$ cat config.mk
export PLATFORM = ihp-sg13g2
export DESIGN_NAME = poly_mult_result_streamer_flat
export DESIGN_NICKNAME = d
export VERILOG_FILES = /design/src/rtl/poly_mult_pkg.sv /design/src/rtl/poly_mult_result_streamer_if.sv /design/src/rtl/poly_negacyclic_fold.sv /design/src/rtl/poly_mult_result_streamer.sv /design/src/flat_wrapper.sv
export SDC_FILE = /design/constraint.sdc
export NUM_CORES = 1
export LEC_CHECK = 0
export BUFFER_PORTS_ARGS = -buffer_cell sg13g2_buf_1
export CORE_MARGIN = 24
export CORE_UTILIZATION = 55
export DETAILED_ROUTE_END_ITERATION = 6
export HOLD_SLACK_MARGIN = 0.12
export PLACE_DENSITY = 0.79
export SLEW_MARGIN = 10
export SYNTH_ARGS = -nofsm -noshare
export SYNTH_HDL_FRONTEND = slang
export SYNTH_SLANG_ARGS = --single-unit
$ cat constraint.sdc
create_clock -name clk -period 2 [get_ports clk]
set_input_delay 0.4 -clock clk [delete_from_list [all_inputs] [get_ports clk]]
set_output_delay 0.4 -clock clk [all_outputs]
set_load 0.01 [all_outputs]
$ cat src/rtl/poly_mult_pkg.sv
// Shared types and derivations for the polynomial-multiplier result streamer.
// Optional feature macro: POLY_NEGACYCLIC_FOLD_EN (negacyclic fold at capture).
package poly_mult_pkg;

  typedef enum logic [1:0] {
    S_IDLE   = 2'd0,
    S_WAIT   = 2'd1,
    S_STREAM = 2'd2
  } state_e;

  // Coefficient width of the default build (2*N with N=16).
  localparam int COEF_W = 32;

  function automatic int coef_w_f(input int n);
    return 2 * n;
  endfunction

  // Number of coefficients that leave the block per product.
  function automatic int nc_f(input int d);
`ifdef POLY_NEGACYCLIC_FOLD_EN
    return d;
`else
    return 2 * d - 1;
`endif
  endfunction

  // Systolic array settling latency from start to a stable product bus.
  function automatic int lat_f(input int d);
    return 2 * d + 1;
  endfunction

endpackage

$ cat src/rtl/poly_mult_result_streamer_if.sv
// Valid/ready coefficient stream carrying one product coefficient per transfer.
interface poly_mult_result_streamer_if #(
  parameter int CW = 32,
  parameter int IW = 5
);
  logic          coef_valid;
  logic          coef_ready;
  logic [CW-1:0] coef_data;
  logic [IW-1:0] coef_idx;
  logic          coef_last;

  modport master (
    output coef_valid, coef_data, coef_idx, coef_last,
    input  coef_ready
  );

  modport slave (
    input  coef_valid, coef_data, coef_idx, coef_last,
    output coef_ready
  );
endinterface

$ cat src/rtl/poly_negacyclic_fold.sv
// Combinational reduction of a 2D-1 coefficient product modulo x^D+1.
// Only instantiated when POLY_NEGACYCLIC_FOLD_EN is defined.
module poly_negacyclic_fold #(
  parameter int D  = 16,
  parameter int CW = 32
) (
  input  logic [CW*(2*D-1)-1:0] raw,
  output logic [CW*D-1:0]       folded
);

  // x^(k+D) = -x^k, so upper coefficients subtract into the lower ones.
  for (genvar k = 0; k < D - 1; k++) begin : g_fold
    assign folded[k*CW +: CW] = raw[k*CW +: CW] - raw[(k+D)*CW +: CW];
  end

  assign folded[(D-1)*CW +: CW] = raw[(D-1)*CW +: CW];

endmodule

$ cat src/rtl/poly_mult_result_streamer.sv
// Waits out the array latency after start, snapshots the product bus and streams
// its coefficients lowest degree first. Optional macro: POLY_NEGACYCLIC_FOLD_EN.
module poly_mult_result_streamer
  import poly_mult_pkg::*;
#(
  parameter int D   = 16,
  parameter int N   = 16,
  parameter int LAT = lat_f(D)
) (
  input  logic                     clk,
  input  logic                     rst,
  input  logic                     start,
  input  logic [2*N*(2*D-1)-1:0]   p,
  output logic                     busy,
  poly_mult_result_streamer_if.master coef
);

  localparam int CW    = coef_w_f(N);
  localparam int NRAW  = 2 * D - 1;
  localparam int NC    = nc_f(D);
  localparam int IW    = $clog2(NRAW);
  localparam int CNT_W = $clog2(LAT + 1);

  localparam logic [1:0] ST_IDLE   = S_IDLE;
  localparam logic [1:0] ST_WAIT   = S_WAIT;
  localparam logic [1:0] ST_STREAM = S_STREAM;

  logic [CW*NC-1:0] cap;

`ifdef POLY_NEGACYCLIC_FOLD_EN
  poly_negacyclic_fold #(
    .D  (D),
    .CW (CW)
  ) u_fold (
    .raw    (p),
    .folded (cap)
  );
`else
  assign cap = p;
`endif

  logic [1:0]       state_q, state_d;
  logic [CNT_W-1:0] cnt_q,   cnt_d;
  logic [IW-1:0]    idx_q,   idx_d;
  logic [CW-1:0]    data_q,  data_d;
  logic             last_q,  last_d;
  logic [CW-1:0]    bank_q [NC];

  logic             capture;
  logic             xfer;
  logic [IW-1:0]    idx_inc;
  logic [CW-1:0]    bank_nxt;

  assign idx_inc = idx_q + 1'b1;

  always_comb begin
    bank_nxt = '0;
    for (int i = 0; i < NC; i++) begin
      if (idx_inc == IW'(i)) bank_nxt = bank_q[i];
    end
  end

  // NOTE: every variable gets a default first so no path leaves it unassigned (no latch).
  always_comb begin
    state_d = state_q;
    cnt_d   = cnt_q;
    idx_d   = idx_q;
    data_d  = data_q;
    last_d  = last_q;
    capture = 1'b0;
    xfer    = (state_q == ST_STREAM) && coef.coef_ready;

    case (state_q)
      ST_IDLE: begin
        if (start) begin
          state_d = ST_WAIT;
          cnt_d   = CNT_W'(LAT - 1);
        end
      end
      ST_WAIT: begin
        if (cnt_q == '0) begin
          capture = 1'b1;
          state_d = ST_STREAM;
          idx_d   = '0;
          data_d  = cap[CW-1:0];
          last_d  = (NC == 1);
        end else begin
          cnt_d = cnt_q - 1'b1;
        end
      end
      ST_STREAM: begin
        if (xfer) begin
          if (idx_q == IW'(NC - 1)) begin
            state_d = ST_IDLE;
            idx_d   = '0;
            data_d  = '0;
            last_d  = 1'b0;
          end else begin
            idx_d  = idx_inc;
            data_d = bank_nxt;
            last_d = (idx_inc == IW'(NC - 1));
          end
        end
      end
      default: state_d = ST_IDLE;
    endcase
  end

  // NOTE: sequential state uses non-blocking assignments so all flops update together.
  always_ff @(posedge clk) begin
    if (rst) begin
      state_q <= ST_IDLE;
      cnt_q   <= '0;
      idx_q   <= '0;
      data_q  <= '0;
      last_q  <= 1'b0;
    end else begin
      state_q <= state_d;
      cnt_q   <= cnt_d;
      idx_q   <= idx_d;
      data_q  <= data_d;
      last_q  <= last_d;
    end
  end

  // NOTE: the shadow bank has no reset; it is only read after a capture has filled it.
  always_ff @(posedge clk) begin
    if (capture) begin
      for (int i = 0; i < NC; i++) bank_q[i] <= cap[i*CW +: CW];
    end
  end

  assign busy            = (state_q != ST_IDLE);
  assign coef.coef_valid = (state_q == ST_STREAM);
  assign coef.coef_data  = data_q;
  assign coef.coef_idx   = idx_q;
  assign coef.coef_last  = last_q;

endmodule
$ cat src/flat_wrapper.sv
// flat-port wrapper written by rule: the top's interface ports become plain ports
module poly_mult_result_streamer_flat import poly_mult_pkg::*;
#(
  parameter int D   = 16,
  parameter int N   = 16,
  parameter int LAT = lat_f(D)
)
  (clk, rst, start, p, busy, coef_coef_valid, coef_coef_data, coef_coef_idx, coef_coef_last, coef_coef_ready);
  poly_mult_result_streamer_if coef_i ();
  input  logic clk;
  input  logic rst;
  input  logic start;
  input  logic [2*N*(2*D-1)-1:0] p;
  output logic busy;
  output wire logic [$bits(coef_i.coef_valid)-1:0] coef_coef_valid;
  output wire logic [$bits(coef_i.coef_data)-1:0] coef_coef_data;
  output wire logic [$bits(coef_i.coef_idx)-1:0] coef_coef_idx;
  output wire logic [$bits(coef_i.coef_last)-1:0] coef_coef_last;
  input wire logic [$bits(coef_i.coef_ready)-1:0] coef_coef_ready;
  assign coef_coef_valid = coef_i.coef_valid;
  assign coef_coef_data = coef_i.coef_data;
  assign coef_coef_idx = coef_i.coef_idx;
  assign coef_coef_last = coef_i.coef_last;
  assign coef_i.coef_ready = coef_coef_ready;
  poly_mult_result_streamer #(.D(D), .N(N), .LAT(LAT)) u_core (.clk(clk), .rst(rst), .start(start), .p(p), .busy(busy), .coef(coef_i));
endmodule
==> results by group, run 1 <==
Logic synthesis
  – Area fraction in compound gates after synthesis: 0.06504
  – Yosys top cell by area: dfrbpq_1
  – Register area share after synthesis: 0.5917
  – Largest family of logic cells by synthesized area: multiplexers
  – Synth top area cells: dfrbpq_1 59%, mux2_1 22%, a22oi_1 4.6%
  – FF+latch count, synth: 1038
  – YS warnings: 2
  – Mean Syn Cell Area: between 20 and 25 um^2
  – Yosys top cell area share: 0.5917
  – Synthesized cell area: ~0.086 mm^2
  – Post-synthesis xor/xnor area fraction: 0.0005067
  – Proportion of synthesized area in mux cells: 0.2233
  – Cell variety after synth: 37
  – Post-Syn Instances: about 3500
  – Post-synthesis simple-gate area fraction: 0.06307

Finish
  – Layout area overhead: 32.58%
  – Share of post-route cells with drive strength above 1: 0.07433
  – Final Non-Filler Cells: slightly above 6000
  – Final nets: 7224
  – Diode count: 0
  – Finished Core Util: 0.7409

Route
  – Post-route ant nets: 0
  – DRC violation total after the first TritonRoute iteration: between 4000 and 5000
  – Routed vias: between 40000 and 50000
  – Routed Wire Length: 296500 um
  – DR WL/cell: 47.60 um
  – Via density: ~6.5
  – TritonRoute pass-1 iters: 5
  – DRC: 0

Placed design
  – Placed cells: 5798
  – I/O Buffers: just over 1000
  – Detail Placement HPWL: 236600 um
  – Gp weighted congestion: between 0.6 and 0.7

Clock network
  – Clock net sink count: roughly 1000
  – Root Buffer: buf_16
  – Total CTS buffers: between 150 and 200
  – Clock transition at path regs: around 0.030 ns
  – Clock Latency Late Sink: ~0.41 ns
  – CTS H-tree lvls: 5
  – Clk buf depth: 4
  – CTS tree: built

Power
  – Worst VDD drop: 15.70 mV
  – Leakage: 3471 nW
  – Pwr/cell area: between 700 and 800 mW/mm^2
  – Total power: approximately 85 mW

Die
  – Die area: about 0.20 mm^2
  – Die Y-Extent: about 440 um
  – Number of I/O pins: about 1000
  – Area of the core: between 0.15 and 0.2 mm^2
  – # Taps: 0
  – Die width: 443.3 um
  – Initial core utilization: 0.5588
  – Rows: a little over 100

Global routing
  – GRT overflow: 0
  – Largest net degree at the start of global routing: 17
  – Total GRT Usage: 0.1861
  – First-pass GRT wire length: 387500 um
  – Vias in the first global route: 39410
  – Initial antenna violation count: 4

Critical path
  – Crit start category: flop
  – Critical path's slowest cell: nor3_1
  – Required @ worst endpoint: around 2.3 ns
  – Family with the most delay on the worst path: buffers and inverters
  – CP Capture Type: flop
  – Max Fanout on Critical Path: 7
  – Cell mode on critical path: buf_1
  – CP bufs+invs: 3
  – Largest stage delay, worst path: 0.42 ns
  – Arrival time at the worst endpoint: approximately 2.3 ns
  – Worst Path Class, Setup: reg2reg
  – Crit-path cells: buf_1, inv_1, nor3_1, buf_1, a22oi_1, nand4_1, nor4_1, o21ai_1

Timing
  – Clock Skew: about 0.014 ns
  – Worst Tran Pin Value: approximately 0.64 ns
  – Slew HR: 0.7433
  – Crit share post-route: 0.9974
  – Pins Over Slew Limit: 0
  – Pins over their fanout limit: 1
  – Final Hold Vio Count: 0
  – Final setup viols: 0
  – Fin crit period: about 2 ns
  – Fmax: roughly 500 MHz

Job
  – Max-cap violations: 0

Status
  – Status: finished with violations
  – Violated checks: max-fanout violations

Min path
  – Hold Crit Class: in2reg
==> path summary, 6_finish.rpt <==
kind	end	slack, ns	from	depth (start not counted)
max	u_core.coef.coef_data[18]$_SDFFE_PP0P_	0.005	u_core.coef.coef_idx[3]$_SDFFE_PP0P_	8
min	u_core.bank_q[1][98]$_DFFE_PP_	0.17	p[610]	3
max reg2reg	u_core.coef.coef_data[18]$_SDFFE_PP0P_	0.005	u_core.coef.coef_idx[3]$_SDFFE_PP0P_	8
min reg2reg	u_core.coef.coef_data[9]$_SDFFE_PP0P_	0.28	u_core.coef.coef_data[9]$_SDFFE_PP0P_	2
==> area by class of cell <==
class	count	area (um^2)
tie cells	1038	7533
repair buffers	1783	16900
multi-input cells	2154	30260
clock inverters	1	7.258
clock buffers	181	8210
inverters	34	186.9
fillers	5964	39850
flip-flops and latches	1038	50850
==> metal layers <==
layer	track usage	vias up	wire length (um)
Metal1	-	18290	-
Metal4	0.02514	62	25450
Metal3	0.3013	2454	132500
Metal2	0.4306	19510	137600
Metal5	0.001276	-	941
==> cells in the final DEF, fill, tap and decap left out, types with 33 or more instances in the layout <==
master / instances
nand2b_1: 33
dlygate4sd3_1: 241
o21ai_1: 107
nor2_1: 55
tiehi: 1038
a21oi_1: 34
nand4_1: 105
buf_1: 1285
a22oi_1: 363
nand2_1: 122
inv_1: 33
buf_4: 51
buf_8: 71
and2_1: 41
buf_2: 135
buf_16: 181
dfrbpq_1: 1038
nand3_1: 43
mux2_1: 1049
==> synthesized netlist by cell type <==
master	count
buf_8	120
nor2_1	55
nor2b_1	23
and3_1	17
and4_1	17
or3_1	7
nand3_1	43
or2_1	4
nor4_1	31
xnor2_1	1
mux4_1	4
a22oi_1	363
a21oi_2	1
buf_4	48
inv_2	1
nor2b_2	2
buf_1	24
o21ai_1	107
a21o_1	3
a21oi_1	34
mux2_1	1049
nor2_2	10
dfrbpq_1	1038
buf_16	2
xor2_1	2
nand4_1	105
and2_1	42
inv_1	33
nor4_2	1
a221oi_1	22
nand3b_1	24
buf_2	95
nand2_1	122
nand2b_1	34
nor3_1	26
tiehi	1
nor3_2	5
==> power breakdown <==
group,switching [mW],internal (mW),total (mW)
Sequential,4.72,42.6,47.3
Clock,6.66,13.2,19.8
Combinational,6.71,11.0,17.7
==> tightest hold or removal path, cell delays in order <==
cell and delay, ns:
buf_1 0.06, nand2_1 0.04, o21ai_1 0.04
==> registers in the layout (all words and copies together), names as in the netlist <==
name / cells
u_core.state_q: 2
u_core.coef.coef_data: 32
u_core.coef.coef_idx: 5
u_core.coef.coef_last: 1
u_core.cnt_q: 6
u_core.bank_q: 992
==> through the flow <==
step	cell area [um^2]	TNS, ns	hold WS (ns)	worst slack (ns)
2_1_floorplan	93480	0	0.2766	0.6035
3_3_place_gp	101700	0	0.2724	0.1148
3_5_place_dp	101700	0	0.2747	0.01356
4_1_cts	113000	0	0.1202	0.01366
5_1_grt	114000	-0.01132	0.1105	-0.01132
6_report	114000	0	0.1706	0.005236
==> timing repair <==
action                     CTS  global route
gates resized for setup      0             7
hold endpoints to repair   193            48
setup buffers                0             8
hold buffers               193            48
setup endpoints to repair    0            67
==> logic make-up after synthesis <==
| logic type | Yosys count |
|---|---|
| flip-flops | 1038 |
| AND/OR/NAND/NOR | 568 |
| buffers and inverters | 323 |
| AO/OA/AOI/OAI | 530 |
| multiplexers | 1053 |
| XOR/XNOR | 3 |
| other | 1 |
Note: power is estimated with default switching activity, not from simulation.
==> run 2: changes to the inputs <==
==> constraint.sdc (replaced) <==
create_clock -name clk -period 2 [get_ports clk]
set_input_delay 0.1 -clock clk [delete_from_list [all_inputs] [get_ports clk]]
set_output_delay 0.1 -clock clk [all_outputs]
set_load 0.01 [all_outputs]
==> run 2 against run 1 <==
Compared with the run above:
- the run still ends with max-fanout violations unresolved
- clock power rose by 5%
- non-clock buffer count grew 763
- worst setup slack improved by 0.019 ns
- routed wire length rose by 27%
- maximum frequency is 0.96% higher
- utilization rose by 8.1 points
- register-to-register slack improved by 0.02 ns
- global-route usage is 5.4 points higher
- sequential share of layout area down 4.4 points
- first-iteration DRC count rose by 69%
- largest cell class unchanged
- highest routed layer unchanged
==> results by group, run 2 (synthesis gave the netlist of run 1 again) <==
Status
  – Status: finished with violations (unchanged)
  – Violated checks: max-fanout violations (unchanged)

Route
  – WL Metal4: 65630 um (was 25450 um)
  – Via density: 7.065 (was 6.473)
  – DRC: 0 (unchanged)
  – WL Metal2: 166800 um (was 137600 um)
  – Routed vias: 49410 (was 40320)
  – Routed Wire Length: 377800 um (was 296500 um)
  – TritonRoute pass-1 iters: 6 (was 5)
  – Post-route ant nets: 0 (unchanged)
  – DRC violation total after the first TritonRoute iteration: 6771 (was 4008)
  – Metal3 wire len: 142600 um (was 132500 um)
  – DR WL/cell: 54.02 um (was 47.60 um)

Critical path
  – Max Fanout on Critical Path: 8 (was 7)
  – Required @ worst endpoint: 2.27 ns (was 2.28 ns)
  – Arrival time at the worst endpoint: 2.25 ns (was 2.27 ns)
  – Critical path's slowest cell: dfrbpq_1 (was nor3_1)
  – CP Launch Point: u_core.coef.coef_idx[4]$_SDFFE_PP0P_ (was u_core.coef.coef_idx[3]$_SDFFE_PP0P_)
  – Crit-path cells: buf_1, buf_1, buf_2, mux2_1, nand3_1, and4_1, nand4_1, nor4_1, o21ai_1 (was buf_1, inv_1, nor3_1, buf_1, a22oi_1, nand4_1, nor4_1, o21ai_1)
  – CP Capture Type: flop (unchanged)
  – FF-to-FF End: u_core.coef.coef_data[8]$_SDFFE_PP0P_ (was u_core.coef.coef_data[18]$_SDFFE_PP0P_)
  – Worst Path Class, Setup: reg2reg (unchanged)
  – Largest stage delay, worst path: 0.25 ns (was 0.42 ns)
  – FF-to-FF Start: u_core.coef.coef_idx[4]$_SDFFE_PP0P_ (was u_core.coef.coef_idx[3]$_SDFFE_PP0P_)
  – R2R Setup Slk: 0.02 ns (was 0.005 ns)
  – Crit start category: flop (unchanged)
  – Cell mode on critical path: buf_1 (unchanged)
  – CP Capture Point: u_core.coef.coef_data[8]$_SDFFE_PP0P_ (was u_core.coef.coef_data[18]$_SDFFE_PP0P_)
  – Worst reg2reg path depth: 9 (was 8)
  – Family with the most delay on the worst path: simple AND/OR/NAND/NOR gates (was buffers and inverters)
  – Crit path depth: 9 (was 8)
  – CP bufs+invs: 3 (unchanged)

Finish
  – Commonest cells after routing, fill and taps aside: 1284 x buf_1, 1049 x mux2_1, 1038 x dfrbpq_1, 1038 x tiehi, 996 x dlygate4sd3_1 (was 1285 x buf_1, 1049 x mux2_1, 1038 x dfrbpq_1, 1038 x tiehi, 363 x a22oi_1)
  – Multi-input gate area: 0.03032 mm^2 (was 0.03026 mm^2)
  – Share of post-route cells with drive strength above 1: 0.06865 (was 0.07433)
  – Final Instance Area: 0.1265 mm^2 (was 0.1140 mm^2)
  – Fillers: 4701 (was 5964)
  – Leading cell type in the layout, fill and taps excluded: buf_1 (unchanged)
  – Final nets: 7987 (was 7224)
  – Storage element area: 0.05085 mm^2 (unchanged)
  – Final Non-Filler Cells: 6993 (was 6229)
  – Layout area overhead: 47.15% (was 32.58%)
  – Max reg flops: 992 (unchanged)
  – Largest register by flop count: u_core.bank_q (unchanged)

Die
  – # Taps: 0 (unchanged)
  – Area of the core: 0.1538 mm^2 (unchanged)
  – Initial core utilization: 0.5588 (unchanged)
  – Number of I/O pins: 1036 (unchanged)
  – Die area: 0.1965 mm^2 (unchanged)
  – Die Y-Extent: 443.3 um (unchanged)
  – Die width: 443.3 um (unchanged)
  – Rows: 103 (unchanged)

Min path
  – Hold Crit Class: in2reg (unchanged)

Clock network
  – CTS tree: built (unchanged)
  – Clk buf depth: 4 (unchanged)
  – Clock transition at path regs: 0.03 ns (about the same)
  – Clock net sink count: 1038 (unchanged)
  – Root Buffer: buf_16 (unchanged)
  – CTS H-tree lvls: 5 (unchanged)
  – Clock Latency Late Sink: 0.42 ns (was 0.41 ns)
  – Total CTS buffers: 179 (unchanged)

Placed design
  – Gp weighted congestion: 0.6313 (was 0.6321)
  – Placed cells: 5798 (unchanged)
  – Placed Instance Area: 0.1017 mm^2 (unchanged)
  – I/O Buffers: 1035 (unchanged)
  – Detail Placement HPWL: 236100 um (was 236600 um)

Job
  – Max-cap violations: 0 (unchanged)

Global routing
  – Initial antenna violation count: 4 (unchanged)
  – First-pass GRT wire length: 494500 um (was 387500 um)
  – Largest net degree at the start of global routing: 17 (unchanged)
  – Vias in the first global route: 46820 (was 39410)
  – GRT overflow: 0 (unchanged)
  – Total GRT Usage: 0.2401 (was 0.1861)

Timing
  – Final setup viols: 0 (unchanged)
  – WHS: 0.2311 ns (was 0.1706 ns)
  – Pins over their fanout limit: 1 (unchanged)
  – Worst Tran Pin Value: 0.5776 ns (was 0.6436 ns)
  – Slew HR: 0.7696 (was 0.7433)
  – Pins Over Slew Limit: 0 (unchanged)
  – Crit share post-route: 0.9879 (was 0.9974)
  – Clock Skew: 0.02064 ns (was 0.01366 ns)
  – Final Hold Vio Count: 0 (unchanged)
  – Fin crit period: 1.976 ns (was 1.995 ns)
  – Fmax: 506.1 MHz (was 501.3 MHz)

Power
  – Pwr/cell area: 705.7 mW/mm^2 (was 745.3 mW/mm^2)
  – Worst VDD drop: 31.05 mV (was 15.70 mV)
  – Total power: 89.25 mW (was 84.93 mW)
  – Leakage: 3051 nW (was 3471 nW)
## run 2: cell count changes in the layout (fill, tap and decap cells not counted), sizes merged
cell and change:
dlygate4sd3 +755, buf +8, antennanp +1
## run 2: tightest hold or removal path: stages
cell and delay [ns]:
dlygate4sd3_1 0.36, buf_1 0.07, nand2_1 0.03, o21ai_1 0.04
## run 2: worst min-delay path by stage
stage | end | startpoint | depth (start not counted) | slack [ns]
6_report | u_core.bank_q[0][475]$_DFFE_PP_ | p[475] | 4 | 0.23
5_1_grt | u_core.bank_q[1][6]$_DFFE_PP_ | p[518] | 3 | 0.15
3_5_place_dp | u_core.bank_q[0][408]$_DFFE_PP_ | p[408] | 3 | 0.27
2_1_floorplan | u_core.bank_q[0][259]$_DFFE_PP_ | p[259] | 2 | 0.20
4_1_cts | u_core.bank_q[0][60]$_DFFE_PP_ | p[60] | 3 | 0.15
3_3_place_gp | u_core.bank_q[1][372]$_DFFE_PP_ | p[884] | 3 | 0.26
## run 2: final cells by class
class | count | area share
Sequential cell | 1038 | 0.4021
Multi-Input combinational cell | 2154 | 0.2397
Timing Repair Buffer | 2546 | 0.2322
Clock buffer | 181 | 0.06492
Tie cell | 1038 | 0.05957
Inverter | 34 | 0.001478
Clock inverter | 1 | 0.00005738
Antenna cell | 1 | 0.00004304
## run 2: timing repair
item	4_1_cts	5_1_grt
setup endpoints to repair	0	85
setup buffers	0	16
gates resized for setup	0	20
hold endpoints to repair	1038	0
hold buffers	996	0
## run 2: through the flow
| stage | utilization | worst slack, ns | setup TNS, ns |
|---|---|---|---|
| 2_1_floorplan | - | 0.6035 | 0 |
| 3_3_place_gp | 0.6609 | 0.1023 | 0 |
| 3_5_place_dp | 0.6610 | 0.01995 | 0 |
| 4_1_cts | 0.8202 | 0.01399 | 0 |
| 5_1_grt | 0.8223 | -0.002313 | -0.002597 |
| 6_report | 0.8223 | 0.02429 | 0 |
## run 2: where the power goes
group / total, mW / switching (mW) / internal [mW]
logic: 20.4 / 8.56 / 11.8
registers: 48.2 / 5.54 / 42.6
clock network: 20.7 / 7.48 / 13.2
total: 89.3 / 21.6 / 67.7
## run 2: routing by layer
layer   up-vias  share of wire  track usage
Metal3     5201           0.38       0.3237
Metal4      225           0.17      0.09500
Metal1    19800              -            -
Metal2    24180           0.44       0.5714
Metal5        -         0.0074     0.003897
==> run 3: changes to the inputs <==
--- a/config.mk
+++ b/config.mk
@@ -6,8 +6,10 @@
 export NUM_CORES = 1
 export LEC_CHECK = 0
 export BUFFER_PORTS_ARGS = -buffer_cell sg13g2_buf_1
+export CORE_ASPECT_RATIO = 1.75
 export CORE_MARGIN = 24
 export CORE_UTILIZATION = 55
+export CTS_BUF_LIST = sg13g2_buf_4
 export DETAILED_ROUTE_END_ITERATION = 6
 export HOLD_SLACK_MARGIN = 0.12
 export PLACE_DENSITY = 0.79
==> run 3 against run 2 <==
Compared with the run above:
- the run ends with max-fanout violations, negative setup slack unresolved
- power is 5.6% lower
- via count increased by 29%
- critical path depth down 1
- register-to-register slack got worse by 0.29 ns
- non-clock buffer count grew 975
- sequential power grew 3%
- routed wire length rose by 32%
- clock skew is 0.027 ns higher
- cell area grew 8.5%
- critical path type unchanged
- highest routed layer unchanged
==> results by group, run 3 (synthesis gave the netlist of run 1 again) <==
Status
  – Status: finished with violations (unchanged)
  – Violated checks: max-fanout violations, negative setup slack (was max-fanout violations)

Die
  – Number of I/O pins: 1036 (unchanged)
  – Die Y-Extent: 571.0 um (was 443.3 um)
  – Die width: 346.8 um (was 443.3 um)
  – Area of the core: 0.1546 mm^2 (was 0.1538 mm^2)
  – Initial core utilization: 0.5559 (was 0.5588)
  – # Taps: 0 (unchanged)
  – Rows: 137 (was 103)
  – Die area: 0.1980 mm^2 (was 0.1965 mm^2)

Placed design
  – I/O Buffers: 1035 (unchanged)
  – Detail Placement HPWL: 239500 um (was 236100 um)
  – Placed cells: 5790 (was 5798)
  – Gp weighted congestion: 0.6575 (was 0.6313)
  – Placed Instance Area: 0.1010 mm^2 (was 0.1017 mm^2)

Critical path
  – R2R Setup Slk: -0.26 ns (was 0.02 ns)
  – Required @ worst endpoint: 2.58 ns (was 2.27 ns)
  – Max Fanout on Critical Path: 8 (unchanged)
  – FF-to-FF Start: u_core.coef.coef_idx[4]$_SDFFE_PP0P_ (unchanged)
  – Worst reg2reg path depth: 8 (was 9)
  – Crit start category: flop (unchanged)
  – CP Capture Type: flop (unchanged)
  – Arrival time at the worst endpoint: 2.85 ns (was 2.25 ns)
  – Worst Path Class, Setup: reg2reg (unchanged)
  – FF-to-FF End: u_core.coef.coef_data[14]$_SDFFE_PP0P_ (was u_core.coef.coef_data[8]$_SDFFE_PP0P_)

Route
  – TritonRoute pass-1 iters: 7 (was 6)
  – DRC: 0 (unchanged)
  – Via density: 7.849 (was 7.065)
  – Post-route ant nets: 0 (unchanged)
  – DR WL/cell: 61.65 um (was 54.02 um)
  – Routed vias: 63500 (was 49410)
  – Routed Wire Length: 498800 um (was 377800 um)
  – DRC violation total after the first TritonRoute iteration: 11900 (was 6771)

Finish
  – Share of post-route cells with drive strength above 1: 0.06026 (was 0.06865)
  – Largest register by flop count: u_core.bank_q (unchanged)
  – Max reg flops: 992 (unchanged)
  – Commonest cells after routing, fill and taps aside: 1991 x dlygate4sd3_1, 1319 x buf_1, 1049 x mux2_1, 1038 x dfrbpq_1, 1038 x tiehi (was 1284 x buf_1, 1049 x mux2_1, 1038 x dfrbpq_1, 1038 x tiehi, 996 x dlygate4sd3_1)
  – Final Non-Filler Cells: 8090 (was 6993)
  – Fillers: 3105 (was 4701)
  – Final Instance Area: 0.1373 mm^2 (was 0.1265 mm^2)
  – Final nets: 8989 (was 7987)
  – Layout area overhead: 59.71% (was 47.15%)
  – Leading cell type in the layout, fill and taps excluded: dlygate4sd3_1 (was buf_1)

Timing
  – TNS Setup: -2.256 ns (was 0 ns)
  – Clock Skew: 0.04789 ns (was 0.02064 ns)
  – WHS: 0.2066 ns (was 0.2311 ns)
  – Final Hold Vio Count: 0 (unchanged)
  – Pins over their fanout limit: 1 (unchanged)
  – Fin crit period: 2.264 ns (was 1.976 ns)
  – Worst Tran Pin Value: 0.8076 ns (was 0.5776 ns)
  – Final setup viols: 22 (was 0)
  – Slew HR: 0.6779 (was 0.7696)
  – Fmax: 441.7 MHz (was 506.1 MHz)
  – Crit share post-route: 1.132 (was 0.9879)
  – Final WS setup: -0.2639 ns (was 0.02429 ns)
  – Pins Over Slew Limit: 0 (unchanged)

Clock network
  – Clock transition at path regs: 0.06 ns (was 0.03 ns)
  – Clock Latency Late Sink: 0.74 ns (was 0.42 ns)
  – CTS tree: built (unchanged)
  – Total CTS buffers: 206 (was 179)
  – Clock net sink count: 1038 (unchanged)
  – Clk buf depth: 4 (unchanged)
  – CTS H-tree lvls: 5 (unchanged)
  – Root Buffer: buf_4 (was buf_16)

Global routing
  – Total GRT Usage: 0.2311 (was 0.2401)
  – GRT overflow: 0 (unchanged)
  – Largest net degree at the start of global routing: 17 (unchanged)
  – Initial antenna violation count: 10 (was 4)
  – Vias in the first global route: 48630 (was 46820)
  – First-pass GRT wire length: 488200 um (was 494500 um)

Power
  – Total power: 84.23 mW (was 89.25 mW)
  – Leakage: 2791 nW (was 3051 nW)
  – Worst VDD drop: 18.52 mV (was 31.05 mV)
  – Pwr/cell area: 613.6 mW/mm^2 (was 705.7 mW/mm^2)

Min path
  – Hold Crit Endpoint: u_core.state_q[1]$_SDFFE_PP0P_ (was u_core.bank_q[0][475]$_DFFE_PP_)
  – Worst hold start: coef_coef_ready (was p[475])
  – Hold Crit Class: in2reg (unchanged)
  – WHS Path Cells: 5 (was 4)

Job
  – Max-cap violations: 0 (unchanged)
[run 3: changes by cell type in the layout (fill, tap and decap cells not counted), moves of 8 or more]
cell           change
dlygate4sd3_1    +995
buf_4            +204
buf_16           -181
inv_1             +52
buf_8             -42
buf_1             +35
inv_2             +27
antennanp          +8
buf_2              -8
[run 3: metal layers]
| layer | up-vias | track usage | wire [um] | part of all wire |
|---|---|---|---|---|
| Metal1 | 21820 | - | - | - |
| Metal2 | 29880 | 0.5369 | 179500 | 0.36 |
| Metal3 | 10010 | 0.3435 | 184300 | 0.37 |
| Metal4 | 1796 | 0.06637 | 121200 | 0.24 |
| Metal5 | - | 0.002790 | 13730 | 0.028 |
[run 3: cell type report]
type / count / area [um^2] / share of cell area
diodes: 9 / 48.99 / 0.0003569
clock buffers: 209 / 3034 / 0.02210
clock inverters: 87 / 560.7 / 0.004084
inverters: 34 / 188.7 / 0.001375
multi-input cells: 2154 / 30330 / 0.2209
flip-flops and latches: 1038 / 50850 / 0.3704
tie cells: 1038 / 7533 / 0.05488
repair buffers: 3521 / 44730 / 0.3258
[run 3: repair_timing]
action,in CTS,in global routing
hold buffers,1218,773
cloned,0,0
setup buffers,1,3
setup endpoints to repair,4,34
pin swaps,1,8
hold endpoints to repair,1038,422
gates resized for setup,4,22
[run 3: how the worst max path moves through the flow]
| stage | to | startpoint | depth (start not counted) |
|---|---|---|---|
| 4_1_cts | u_core.coef.coef_data[24]$_SDFFE_PP0P_ | u_core.coef.coef_idx[3]$_SDFFE_PP0P_ | 10 |
| 3_3_place_gp | u_core.coef.coef_data[22]$_SDFFE_PP0P_ | u_core.coef.coef_idx[4]$_SDFFE_PP0P_ | 9 |
| 2_1_floorplan | u_core.coef.coef_data[13]$_SDFFE_PP0P_ | u_core.coef.coef_idx[4]$_SDFFE_PP0P_ | 9 |
| 5_1_grt | u_core.coef.coef_data[14]$_SDFFE_PP0P_ | u_core.coef.coef_idx[4]$_SDFFE_PP0P_ | 8 |
| 3_5_place_dp | u_core.coef.coef_data[22]$_SDFFE_PP0P_ | u_core.coef.coef_idx[4]$_SDFFE_PP0P_ | 9 |
| 6_report | u_core.coef.coef_data[14]$_SDFFE_PP0P_ | u_core.coef.coef_idx[4]$_SDFFE_PP0P_ | 8 |
[run 3: report_power, final]
part	switching (mW)	internal [mW]	total, mW
clock network	7.20	4.09	11.3
logic	11.2	12.2	23.4
registers	7.18	42.3	49.5
[run 3: critical path, stage by stage (launching register included)]
cell and delay [ns]:
dfrbpq_1 0.27, nand2b_1 0.15, buf_2 0.16, nor3_2 0.12, buf_2 0.20, a221oi_1 0.38
nand4_1 0.51, nor4_2 0.22, o21ai_1 0.13
[run 3: stage by stage]
stage	setup WS, ns	util
final	-0.2639	0.8879
after global routing	-0.1837	0.8879
after CTS	0.003255	0.8051
after detailed placement	-0.1052	0.6530
after global placement	-0.09199	0.6530
after floorplan	0.6035	-
